===== src/rtl/rom_dump_sequencer.sv =====
// Automatic ROM dump sequencer: rewinds the reader to address 0, then streams every {address, data} word.
// Optional ROM_DUMP_CHECKSUM_EN builds a 16-bit running sum of streamed words.
module rom_dump_sequencer #(
  parameter int DATA_WIDTH    = 8,
  parameter int ADDRESS_WIDTH = 9,
  parameter int PULSE_CYCLES  = 2,
  parameter int GAP_CYCLES    = 2,
  parameter int SETTLE_CYCLES = 8
) (
  input  logic                     clk,
  input  logic                     reset_n,
  input  logic                     start,
  input  logic                     abort,
  input  logic [ADDRESS_WIDTH-1:0] reader_address,
  input  logic [DATA_WIDTH-1:0]    reader_data,
  output logic                     inc_strobe,
  output logic                     dec_strobe,
  output logic                     out_valid,
  input  logic                     out_ready,
  output logic [ADDRESS_WIDTH-1:0] out_addr,
  output logic [DATA_WIDTH-1:0]    out_data,
  output logic                     busy,
  output logic                     done,
  output logic                     error,
  output logic [15:0]              checksum
);
  localparam logic [ADDRESS_WIDTH:0] DEPTH = {1'b1, {ADDRESS_WIDTH{1'b0}}};
  localparam logic [ADDRESS_WIDTH:0] LAST  = {1'b0, {ADDRESS_WIDTH{1'b1}}};
  localparam logic [15:0] PULSE_LAST  = 16'(PULSE_CYCLES - 1);
  localparam logic [15:0] GAP_LAST    = 16'(GAP_CYCLES - 1);
  localparam logic [15:0] SETTLE_LAST = 16'(SETTLE_CYCLES - 1);

  typedef enum logic [3:0] {
    IDLE, REW_PULSE, REW_GAP, SETTLE, CAPTURE, SEND, STEP_PULSE, STEP_GAP, DONE_ST
  } state_t;

  state_t                 state;
  logic [15:0]            cnt;
  logic [ADDRESS_WIDTH:0] idx;
  logic [ADDRESS_WIDTH:0] rew_cnt;

  always_ff @(posedge clk) begin
    if (!reset_n) begin
      state      <= IDLE;
      cnt        <= '0;
      idx        <= '0;
      rew_cnt    <= '0;
      inc_strobe <= 1'b0;
      dec_strobe <= 1'b0;
      out_valid  <= 1'b0;
      out_addr   <= '0;
      out_data   <= '0;
      busy       <= 1'b0;
      done       <= 1'b0;
      error      <= 1'b0;
    end else if (abort) begin
      // Pending word is dropped; error is left as it was.
      state      <= IDLE;
      inc_strobe <= 1'b0;
      dec_strobe <= 1'b0;
      out_valid  <= 1'b0;
      busy       <= 1'b0;
      done       <= 1'b0;
    end else begin
      done <= 1'b0;
      case (state)
        IDLE: if (start) begin
          error   <= 1'b0;
          idx     <= '0;
          rew_cnt <= '0;
          cnt     <= '0;
          busy    <= 1'b1;
          if (reader_address == '0) state <= SETTLE;
          else begin
            state      <= REW_PULSE;
            dec_strobe <= 1'b1;
          end
        end
        REW_PULSE: if (cnt == PULSE_LAST) begin
          cnt        <= '0;
          dec_strobe <= 1'b0;
          rew_cnt    <= rew_cnt + 1'b1;
          state      <= REW_GAP;
        end else cnt <= cnt + 1'b1;
        REW_GAP: if (cnt == GAP_LAST) begin
          cnt <= '0;
          if (reader_address == '0) state <= SETTLE;
          else if (rew_cnt < DEPTH) begin
            state      <= REW_PULSE;
            dec_strobe <= 1'b1;
          end else begin
            error <= 1'b1;
            busy  <= 1'b0;
            state <= IDLE;
          end
        end else cnt <= cnt + 1'b1;
        SETTLE: if (cnt == SETTLE_LAST) begin
          cnt   <= '0;
          state <= CAPTURE;
        end else cnt <= cnt + 1'b1;
        CAPTURE: begin
          out_data  <= reader_data;
          out_addr  <= reader_address;
          out_valid <= 1'b1;
          state     <= SEND;
        end
        SEND: if (out_ready) begin
          out_valid <= 1'b0;
          if (idx == LAST) begin
            done  <= 1'b1;
            state <= DONE_ST;
          end else begin
            idx        <= idx + 1'b1;
            inc_strobe <= 1'b1;
            state      <= STEP_PULSE;
          end
        end
        STEP_PULSE: if (cnt == PULSE_LAST) begin
          cnt        <= '0;
          inc_strobe <= 1'b0;
          state      <= STEP_GAP;
        end else cnt <= cnt + 1'b1;
        STEP_GAP: if (cnt == GAP_LAST) begin
          cnt   <= '0;
          state <= SETTLE;
        end else cnt <= cnt + 1'b1;
        DONE_ST: begin
          busy  <= 1'b0;
          state <= IDLE;
        end
        default: state <= IDLE;
      endcase
    end
  end

`ifdef ROM_DUMP_CHECKSUM_EN
  logic [15:0] csum;
  always_ff @(posedge clk) begin
    if (!reset_n) csum <= '0;
    else if (!abort && state == IDLE && start) csum <= '0;
    else if (out_valid && out_ready) csum <= csum + 16'(out_data);
  end
  assign checksum = csum;
`else
  assign checksum = '0;
`endif
endmodule

===== config.mk =====
export PLATFORM = ihp-sg13g2
export DESIGN_NAME = rom_dump_sequencer
export DESIGN_NICKNAME = d
export VERILOG_FILES = /design/src/rtl/rom_dump_sequencer.sv
export SDC_FILE = /design/constraint.sdc
export NUM_CORES = 1
export LEC_CHECK = 0
export BUFFER_PORTS_ARGS = -buffer_cell sg13g2_buf_4
export CORE_MARGIN = 25
export CORE_UTILIZATION = 40
export DETAILED_ROUTE_END_ITERATION = 16
export GPL_TIMING_DRIVEN = 0
export PLACE_DENSITY = 0.65
export SLEW_MARGIN = 20
export SYNTH_ARGS = -nofsm -noshare
export SYNTH_HDL_FRONTEND = slang
export SYNTH_SLANG_ARGS = --single-unit

===== constraint.sdc =====
create_clock -name clk -period 1.5 [get_ports clk]
set_input_delay 0.075 -clock clk [delete_from_list [all_inputs] [get_ports clk]]
set_output_delay 0.075 -clock clk [all_outputs]
set_load 0.01 [all_outputs]

==> results of run 1 <==
==> report_power, final <==
group          internal [mW]  switching [mW]
Clock                  0.804           0.483
Combinational          0.131           0.156
Sequential              2.29         0.00635
Total                   3.22           0.645
==> routing by layer <==
layer | track usage [%] | vias to the layer above | wire [um]
Metal2 | 12.9 | 1485 | 6250
Metal3 | 10.6 | 75 | 6700
Metal5 | 0 | - | 0
Metal1 | - | 1771 | -
Metal4 | 0.115 | 0 | 454
==> sequential cells by signal (all words and copies together) (netlist names) <==
register,count
out_addr,9
out_valid,1
cnt,16
error,1
busy,1
out_data,8
inc_strobe,1
idx,10
rew_cnt,10
state,4
dec_strobe,1
done,1
==> kinds of logic (layout without fill, tap and decap cells) <==
| logic type | after synthesis | count (layout) |
|---|---|---|
| other | 2 | 79 |
| AND/OR/NAND/NOR | 201 | 201 |
| multiplexers | 3 | 3 |
| AO/OA/AOI/OAI | 77 | 77 |
| flip-flops | 63 | 63 |
| buffers and inverters | 50 | 161 |
| XOR/XNOR | 23 | 23 |
==> what timing repair did <==
item	4_1_cts	5_1_grt
setup endpoints to repair	32	43
resized for setup	4	13
pin swaps	4	10
setup buffers	4	9
hold endpoints to repair	20	0
hold buffers	19	0
==> stage by stage <==
stage | util, % | total power [mW]
floorplan | - | 2.46
global placement | 48.6 | 2.54
detailed placement | 49.4 | 2.55
CTS | 54.1 | 3.87
global route | 55.0 | 4.00
finish | 55.0 | 3.87
==> worst register-to-register path: stages (launching register included) <==
cell,delay [ns]
dfrbpq_2,0.22
or4_1,0.24
nor4_2,0.16
buf_1,0.12
a21oi_2,0.11
buf_4,0.12
nor4_1,0.17
xnor2_1,0.13
nor2_1,0.05
==> synthesized netlist by cell type (all sizes together) <==
cell     n  area, um^2
dfrbpq  63        3090
a21oi   44         410
nor2    44         323
nand2   41         301
buf     36         285
o21ai   23         209
nand2b  22         200
nor3    20         196
nand3   17         154
inv     14        76.2
xnor2   13         189
nand4   11         120
xor2    10         145
nor4     9         142
and2     8        72.6
nand3b   7        88.9
or2      5        45.4
or4      5        72.6
a22oi    4        43.4
and3     4        50.8
nor2b    4        39.9
a21o     3        38.1
a221oi   3        43.5
mux2     3        54.4
and4     2        30.8
or3      2        25.4
tiehi    1        7.26
tielo    1        7.26
==> layout make-up <==
type	instances	share of cell area [%]
Sequential cell	63	35.7
Timing Repair Buffer	93	14.0
Multi-Input combinational cell	304	34.9
Tie cell	79	6.62
Inverter	14	0.901
Clock inverter	1	0.0629
Buffer	36	3.29
Clock buffer	17	4.53
==> worst paths after layout <==
kind	from	endpoint	slack (ns)	cells past startpoint
setup / recovery	cnt[8]	rew_cnt[3]	0.06	8
hold / removal	out_ready	out_valid	0.03	4
setup reg to reg	cnt[8]	rew_cnt[3]	0.06	8
hold reg to reg	out_data[6]	out_data[6]	0.31	2
==> results.sh, run 1 <==
export IMPL_worst_skew_pair_late_latency_ns=0.33
export IMPL_routed_wl_um=13400
export IMPL_preCtsSetupSlack_ns=-0.129
export IMPL_area_growth_pct=34.1
export IMPL_vias_per_cell=5.49
export IMPL_critPathSlowestCell="or4_1"
export IMPL_p_per_area_mw_per_mm2=447
export IMPL_fp_dieW_um=177
export IMPL_cap_violations=0
export IMPL_synth_comb_area_leader="simple AND/OR/NAND/NOR gates"
export IMPL_cts_root_buf="buf_4"
export IMPL_hold_path_class="input pin to flip-flop"
export IMPL_synth_simple_area_share_pct=28.8
export IMPL_portBuffers=44
export IMPL_place_gp_congestion=0.541
export IMPL_syn_area_per_cell_um2=15.4
export IMPL_slowest_delay_ns=0.24
export IMPL_die_height_um=177
export IMPL_endpoint_kind="flip-flop"
export IMPL_cts_tree="built"
export IMPL_arrival_ns=1.65
export IMPL_antenna_cells=0
export IMPL_rows=33
export IMPL_cp_max_fo=8
export IMPL_dpl_cell_count=557
export IMPL_grt_pass1_wl_um=20800
export IMPL_leakagePower_nw=495
export IMPL_crit_chain="or4_1 > nor4_2 > buf_1 > a21oi_2 > buf_4 > nor4_1 > xnor2_1 > nor2_1"
export IMPL_start_util_pct=41.0
export IMPL_ys_ff_latch=63
export IMPL_critical_path_required_ns=1.72
export IMPL_outcome="finished with violations"
export IMPL_layout_commonest_cell="tiehi"
export IMPL_fill_cells=866
export IMPL_slew_violations=0
export IMPL_numCtsBuffers=17
export IMPL_synth_xor_area_share_pct=5.17
export IMPL_overflow=0
export IMPL_rsz0062_at_grt="true"
export IMPL_fin_ws_ns=0.0649
export IMPL_place_hpwl_um=10100
export IMPL_synth_warnings=1
export IMPL_holdWs_ns=0.0265
export IMPL_fin_crit_sh_pct=95.7
export IMPL_htree_levels=4
export IMPL_final_cell_area_mm2=0.00866
export IMPL_drt_initial_drc_count=197
export IMPL_die_area_mm2=0.0313
export IMPL_fp_coreArea_mm2=0.0157
export IMPL_ir_worst_vdd_mv=8.33
export IMPL_grt_usage_pct=5.86
export IMPL_multi_input_area_mm2=0.00302
export IMPL_finClkSkew_ns=0.00422
export IMPL_cp_start_kind="flip-flop"
export IMPL_fin_setup_tns_ns=0
export IMPL_grt_max_degree=17
export IMPL_detail_route_wl_per_cell_um=22.1
export IMPL_path_class="flip-flop to flip-flop"
export IMPL_syn_inst=419
export IMPL_fmax_mhz=697
export IMPL_clkTransAtPathRegs_ns=0.03
export IMPL_synth_mux_area_share_pct=0.843
export IMPL_relSlewSlack_pct=84.6
export IMPL_regArea_mm2=0.00309
export IMPL_path_buf_inv=2
export IMPL_violations="fanout limit"
export IMPL_worst_slew_pin_slew_ns=0.387
export IMPL_dr_pass1_iters=4
export IMPL_synthesis_area_mm2=0.00646
export IMPL_cts_sinks=63
export IMPL_seq_area_frac_synth_pct=47.8
export IMPL_num_io_pins=61
export IMPL_drc=0
export IMPL_path_delay_family="simple AND/OR/NAND/NOR gates"
export IMPL_ant_nets=0
export IMPL_final_cell_mix="63 x tiehi, 62 x dfrbpq_1, 50 x buf_4, 49 x buf_1, 43 x nor2_1"
export IMPL_first_global_vias=3378
export IMPL_fin_nets=630
export IMPL_placed_cell_area_mm2=0.00778
export IMPL_stdcell_count=607
export IMPL_layout_drive_gt1_share_pct=15.8
export IMPL_period_minus_slack_ns=1.44
export IMPL_clock_path_buffers=2
export IMPL_tap_cells=0
export IMPL_grt_antenna_before_repair=0
export IMPL_synth_compound_area_share_pct=11.5
export IMPL_final_hold_violation_count=0
export IMPL_drv_fanout=1
export IMPL_setup_viol=0
export IMPL_vias=3331
export IMPL_yosysUniqueCellTypes=37
(Power assumes the default switching activity.)
==> run 2: changes to the inputs <==
Settings changed: PLACE_DENSITY 0.65 to 0.68.
Clock period 1.5 ns to 1.3 ns, I/O delays scaled along.
==> results.sh, run 2 (synthesis gave the netlist of run 1 again) <==
export IMPL_outcome="finished with violations"
export IMPL_violations="fanout limit, setup timing"
export IMPL_htree_levels=4
export IMPL_leakagePower_nw=462
export IMPL_grt_max_degree=17
export IMPL_fp_coreArea_mm2=0.0157
export IMPL_clkTransAtPathRegs_ns=0.03
export IMPL_path_delay_family="simple AND/OR/NAND/NOR gates"
export IMPL_fin_nets=663
export IMPL_portBuffers=44
export IMPL_critical_path_required_ns=1.50
export IMPL_final_cell_mix="73 x buf_1, 63 x tiehi, 55 x dfrbpq_1, 50 x buf_4, 39 x nor2_1"
export IMPL_dpl_cell_count=557
export IMPL_start_util_pct=41.0
export IMPL_dr_pass1_iters=4
export IMPL_place_hpwl_um=10300
export IMPL_first_global_vias=3484
export IMPL_cts_root_buf="buf_4"
export IMPL_final_hold_violation_count=0
export IMPL_grt_usage_pct=6.32
export IMPL_drv_fanout=1
export IMPL_overflow=0
export IMPL_path_common_cell="buf_2"
export IMPL_cp_max_fo=3
export IMPL_detail_route_wl_per_cell_um=23.0
export IMPL_rsz0062_at_grt="true"
export IMPL_fmax_mhz=699
export IMPL_endpoint_kind="flip-flop"
export IMPL_power_total_mw=4.52
export IMPL_stdcell_count=640
export IMPL_num_io_pins=61
export IMPL_largest_register="cnt"
export IMPL_largest_register_ffs=16
export IMPL_die_area_mm2=0.0313
export IMPL_fin_ws_ns=-0.131
export IMPL_drc=0
export IMPL_vias=3552
export IMPL_numCtsBuffers=17
export IMPL_tap_cells=0
export IMPL_grt_antenna_before_repair=0
export IMPL_layout_commonest_cell="buf_1"
export IMPL_layout_drive_gt1_share_pct=22.3
export IMPL_p_per_area_mw_per_mm2=493
export IMPL_rows=33
export IMPL_setup_viol=18
export IMPL_preCtsSetupSlack_ns=-0.366
export IMPL_worst_slew_pin_slew_ns=0.313
export IMPL_routed_wl_um=14700
export IMPL_place_gp_congestion=0.548
export IMPL_vias_per_cell=5.55
export IMPL_period_minus_slack_ns=1.43
export IMPL_relSlewSlack_pct=87.5
export IMPL_critPathSlowestCell="or4_1"
export IMPL_slowest_delay_ns=0.24
export IMPL_antenna_cells=0
export IMPL_finClkSkew_ns=0.00410
export IMPL_slew_violations=0
export IMPL_drt_initial_drc_count=160
export IMPL_clock_path_buffers=2
export IMPL_arrival_ns=1.64
export IMPL_path_class="flip-flop to flip-flop"
export IMPL_worst_skew_pair_late_latency_ns=0.33
export IMPL_crit_chain="or4_1 > nor4_2 > nand2_1 > buf_2 > buf_8 > a221oi_1 > buf_2 > nand2b_1 > a21oi_2"
export IMPL_metal4_length_um=500
export IMPL_cp_start_kind="flip-flop"
export IMPL_hold_path_class="input pin to flip-flop"
export IMPL_path_buf_inv=3
export IMPL_fin_crit_sh_pct=110
export IMPL_grt_pass1_wl_um=22600
export IMPL_wl_metal3_um=6760
export IMPL_fin_util_pct=58.1
export IMPL_area_growth_pct=41.8
export IMPL_wl_metal2_um=7470
export IMPL_ant_nets=0
export IMPL_ir_worst_vdd_mv=10.3
export IMPL_cap_violations=0
export IMPL_fp_dieW_um=177
export IMPL_die_height_um=177
export IMPL_largestRegisters="cnt x16, idx x10, rew_cnt x10"
export IMPL_cts_sinks=63
export IMPL_cts_tree="built"
## run 2: cell count changes in the layout (fill, tap and decap cells not counted), sizes merged
cell / previous run / this run
dlygate4sd3: 19 / 18
buf: 127 / 161
## run 2: routing by layer
metal   part of all wire, %  global-route usage (%)
Metal2                   51                    15.3
Metal3                   46                    10.5
Metal5                    0                       0
Metal4                  3.4                       0
## run 2: area by class of cell
class / count / area (um^2)
fill: 872 / 6590
timing repair buffer: 128 / 1550
tie: 79 / 573
inverter: 14 / 83.5
multi-input combinational: 304 / 3190
clock inverter: 1 / 5.44
sequential: 63 / 3100
buffer: 34 / 269
clock buffer: 17 / 392
## run 2: worst paths after layout
kind | cells past startpoint | slack, ns | end | from
worst min-delay path | 3 | 0.02 | busy | start
worst max register to register | 9 | -0.13 | dec_strobe | cnt[8]
worst max-delay path | 9 | -0.13 | dec_strobe | cnt[8]
worst min register to register | 2 | 0.31 | dec_strobe | dec_strobe
## run 2: tightest hold or removal path, stage by stage
cell      delay (ns)
buf_4           0.07
a221oi_1        0.14
nor3_2          0.05
## run 2: where the power goes
part / internal, mW / switching [mW]
Clock: 0.927 / 0.557
Combinational: 0.182 / 0.203
Sequential: 2.64 / 0.00654
Total: 3.75 / 0.766
## run 2: what timing repair did
item,CTS,global route
hold buffers,18,0
setup buffers,29,27
pin swaps,23,36
hold endpoints to repair,19,0
endpoints found under the setup margin,56,51
cloned,0,0
gates resized for setup,32,40
## run 2: stage by stage
step	TNS (ns)	hold WS [ns]	instance area, um^2
floorplan	0	0.152	7010
global placement	-4.21	0.237	7650
global route	-3.36	0.00358	9160
CTS	-0.304	0.00828	8820
finish	-0.955	0.0232	9160
detailed placement	-12.12	0.240	7780
==> run 3: changes to the inputs <==
Settings changed: PLACE_DENSITY 0.68 to 0.62.
==> results.sh, run 3 (synthesis gave the netlist of run 1 again) <==
export IMPL_dr_pass1_iters=4
export IMPL_arrival_ns=1.58
export IMPL_hold_start="out_ready"
export IMPL_final_cell_mix="72 x buf_1, 63 x tiehi, 54 x dfrbpq_1, 53 x buf_4, 41 x nor2_1"
export IMPL_drv_fanout=1
export IMPL_wl_metal2_um=7020
export IMPL_grt_usage_pct=6.06
export IMPL_routed_wl_um=14400
export IMPL_cts_tree="built"
export IMPL_fmax_mhz=731
export IMPL_cp_max_fo=3
export IMPL_cts_root_buf="buf_4"
export IMPL_worst_skew_pair_late_latency_ns=0.33
export IMPL_die_area_mm2=0.0313
export IMPL_worst_slew_pin_slew_ns=0.268
export IMPL_htree_levels=4
export IMPL_numCtsBuffers=17
export IMPL_critPathSlowestCell="or4_1"
export IMPL_fp_dieW_um=177
export IMPL_place_hpwl_um=10400
export IMPL_preCtsSetupSlack_ns=-0.359
export IMPL_hold_path_end="state[3]"
export IMPL_grt_antenna_before_repair=0
export IMPL_fin_nets=667
export IMPL_fin_crit_sh_pct=105
export IMPL_layout_commonest_cell="buf_1"
export IMPL_setup_viol=10
export IMPL_relSlewSlack_pct=89.3
export IMPL_drt_initial_drc_count=203
export IMPL_overflow=0
export IMPL_first_global_vias=3413
export IMPL_layout_drive_gt1_share_pct=22.5
export IMPL_period_minus_slack_ns=1.37
export IMPL_outcome="finished with violations"
export IMPL_largest_register_ffs=16
export IMPL_fp_coreArea_mm2=0.0157
export IMPL_p_per_area_mw_per_mm2=487
export IMPL_antenna_cells=0
export IMPL_metal4_length_um=687
export IMPL_slew_violations=0
export IMPL_rows=33
export IMPL_violations="fanout limit, setup timing"
export IMPL_cts_sinks=63
export IMPL_critical_path_required_ns=1.51
export IMPL_slowest_delay_ns=0.24
export IMPL_hold_path_class="input pin to flip-flop"
export IMPL_r2r_end="dec_strobe"
export IMPL_grt_pass1_wl_um=21500
export IMPL_start_util_pct=41.0
export IMPL_endpoint_kind="flip-flop"
export IMPL_cap_violations=0
export IMPL_rsz0062_at_grt="true"
export IMPL_vias_per_cell=5.44
export IMPL_worstHoldPathCells=4
export IMPL_place_gp_congestion=0.545
export IMPL_ant_nets=0
export IMPL_fin_util_pct=59.0
export IMPL_largestRegisters="cnt x16, idx x10, rew_cnt x10"
export IMPL_vias=3503
export IMPL_num_io_pins=61
export IMPL_ir_worst_vdd_mv=7.28
export IMPL_portBuffers=44
export IMPL_final_hold_violation_count=0
export IMPL_leakagePower_nw=460
export IMPL_crit_chain="or4_1 > nor4_2 > nand2_1 > buf_2 > buf_8 > a221oi_1 > nand2b_1 > a21oi_2"
export IMPL_wl_metal3_um=6720
export IMPL_fin_ws_ns=-0.0684
export IMPL_grt_max_degree=17
export IMPL_reg2reg_depth=8
export IMPL_tap_cells=0
export IMPL_clock_path_buffers=2
export IMPL_largest_register="cnt"
export IMPL_clkTransAtPathRegs_ns=0.03
export IMPL_die_height_um=177
export IMPL_finClkSkew_ns=0.00346
export IMPL_path_class="flip-flop to flip-flop"
export IMPL_cp_start_kind="flip-flop"
export IMPL_area_growth_pct=43.9
export IMPL_detail_route_wl_per_cell_um=22.4
export IMPL_rrSetupSlack_ns=-0.07
export IMPL_drc=0
export IMPL_r2r_start="cnt[7]"
run 3: cell count changes in the layout (fill, tap and decap cells not counted), sizes merged:
cell / before / now
buf: 161 / 165
run 3: worst max-delay path: cells and delay by family (launching register included):
family                 cells  cell delay [ns]
and+or+nand+nor            4             0.61
AOI/OAI and AO/OA          2             0.27
DFF                        1             0.18
buffers and inverters      2             0.18
run 3: metal layers:
metal   up-vias  track usage (%)  part of all wire (%)
Metal5        -                0                     0
Metal4        0           0.0717                   4.8
Metal3      117             10.3                    47
Metal2     1538             14.3                    49
Metal1     1848                -                     -
run 3: area by class of cell:
| cell class | instances | area [um^2] |
|---|---|---|
| fillers | 856 | 6460 |
| multi-input cells | 304 | 3170 |
| flip-flops and latches | 63 | 3100 |
| repair buffers | 132 | 1630 |
| tie cells | 79 | 573 |
| clock buffers | 17 | 392 |
| plain buffers | 34 | 339 |
| inverters | 14 | 78.0 |
| clock inverters | 1 | 5.44 |
run 3: timing repair:
item	in CTS	in global routing
endpoints found under the setup margin	56	52
hold buffers	18	0
pin swaps	19	29
endpoints found under the hold margin	19	0
resized for setup	33	50
setup buffers	26	28
run 3: per-stage QoR:
| step | hold WS [ns] | power, mW | cell area (um^2) | instances | setup TNS (ns) |
|---|---|---|---|---|---|
| 6_report | 0.0234 | 4.53 | 9290 | 644 | -0.312 |
| 5_1_grt | 0.0116 | 4.71 | 9290 | 644 | -1.93 |
| 4_1_cts | 0.00843 | 4.50 | 8790 | 618 | -0.304 |
| 3_5_place_dp | 0.239 | 2.94 | 7780 | 557 | -11.38 |
| 3_3_place_gp | 0.238 | 2.93 | 7650 | 540 | -4.20 |
| 2_1_floorplan | 0.152 | 2.84 | 7010 | 496 | 0 |
run 3: worst max path at each step:
| stage | startpoint | to | slack [ns] |
|---|---|---|---|
| after floorplan | cnt[8] | rew_cnt[9] | 0.01 |
| after global placement | cnt[8] | dec_strobe | -0.20 |
| after detailed placement | cnt[8] | dec_strobe | -0.36 |
| after CTS | cnt[7] | dec_strobe | -0.04 |
| after global routing | cnt[7] | dec_strobe | -0.15 |
| final | cnt[7] | dec_strobe | -0.07 |
run 3: power breakdown:
group          switching, mW  internal, mW
registers            0.00579          2.64
logic                  0.207         0.205
clock network          0.539         0.928
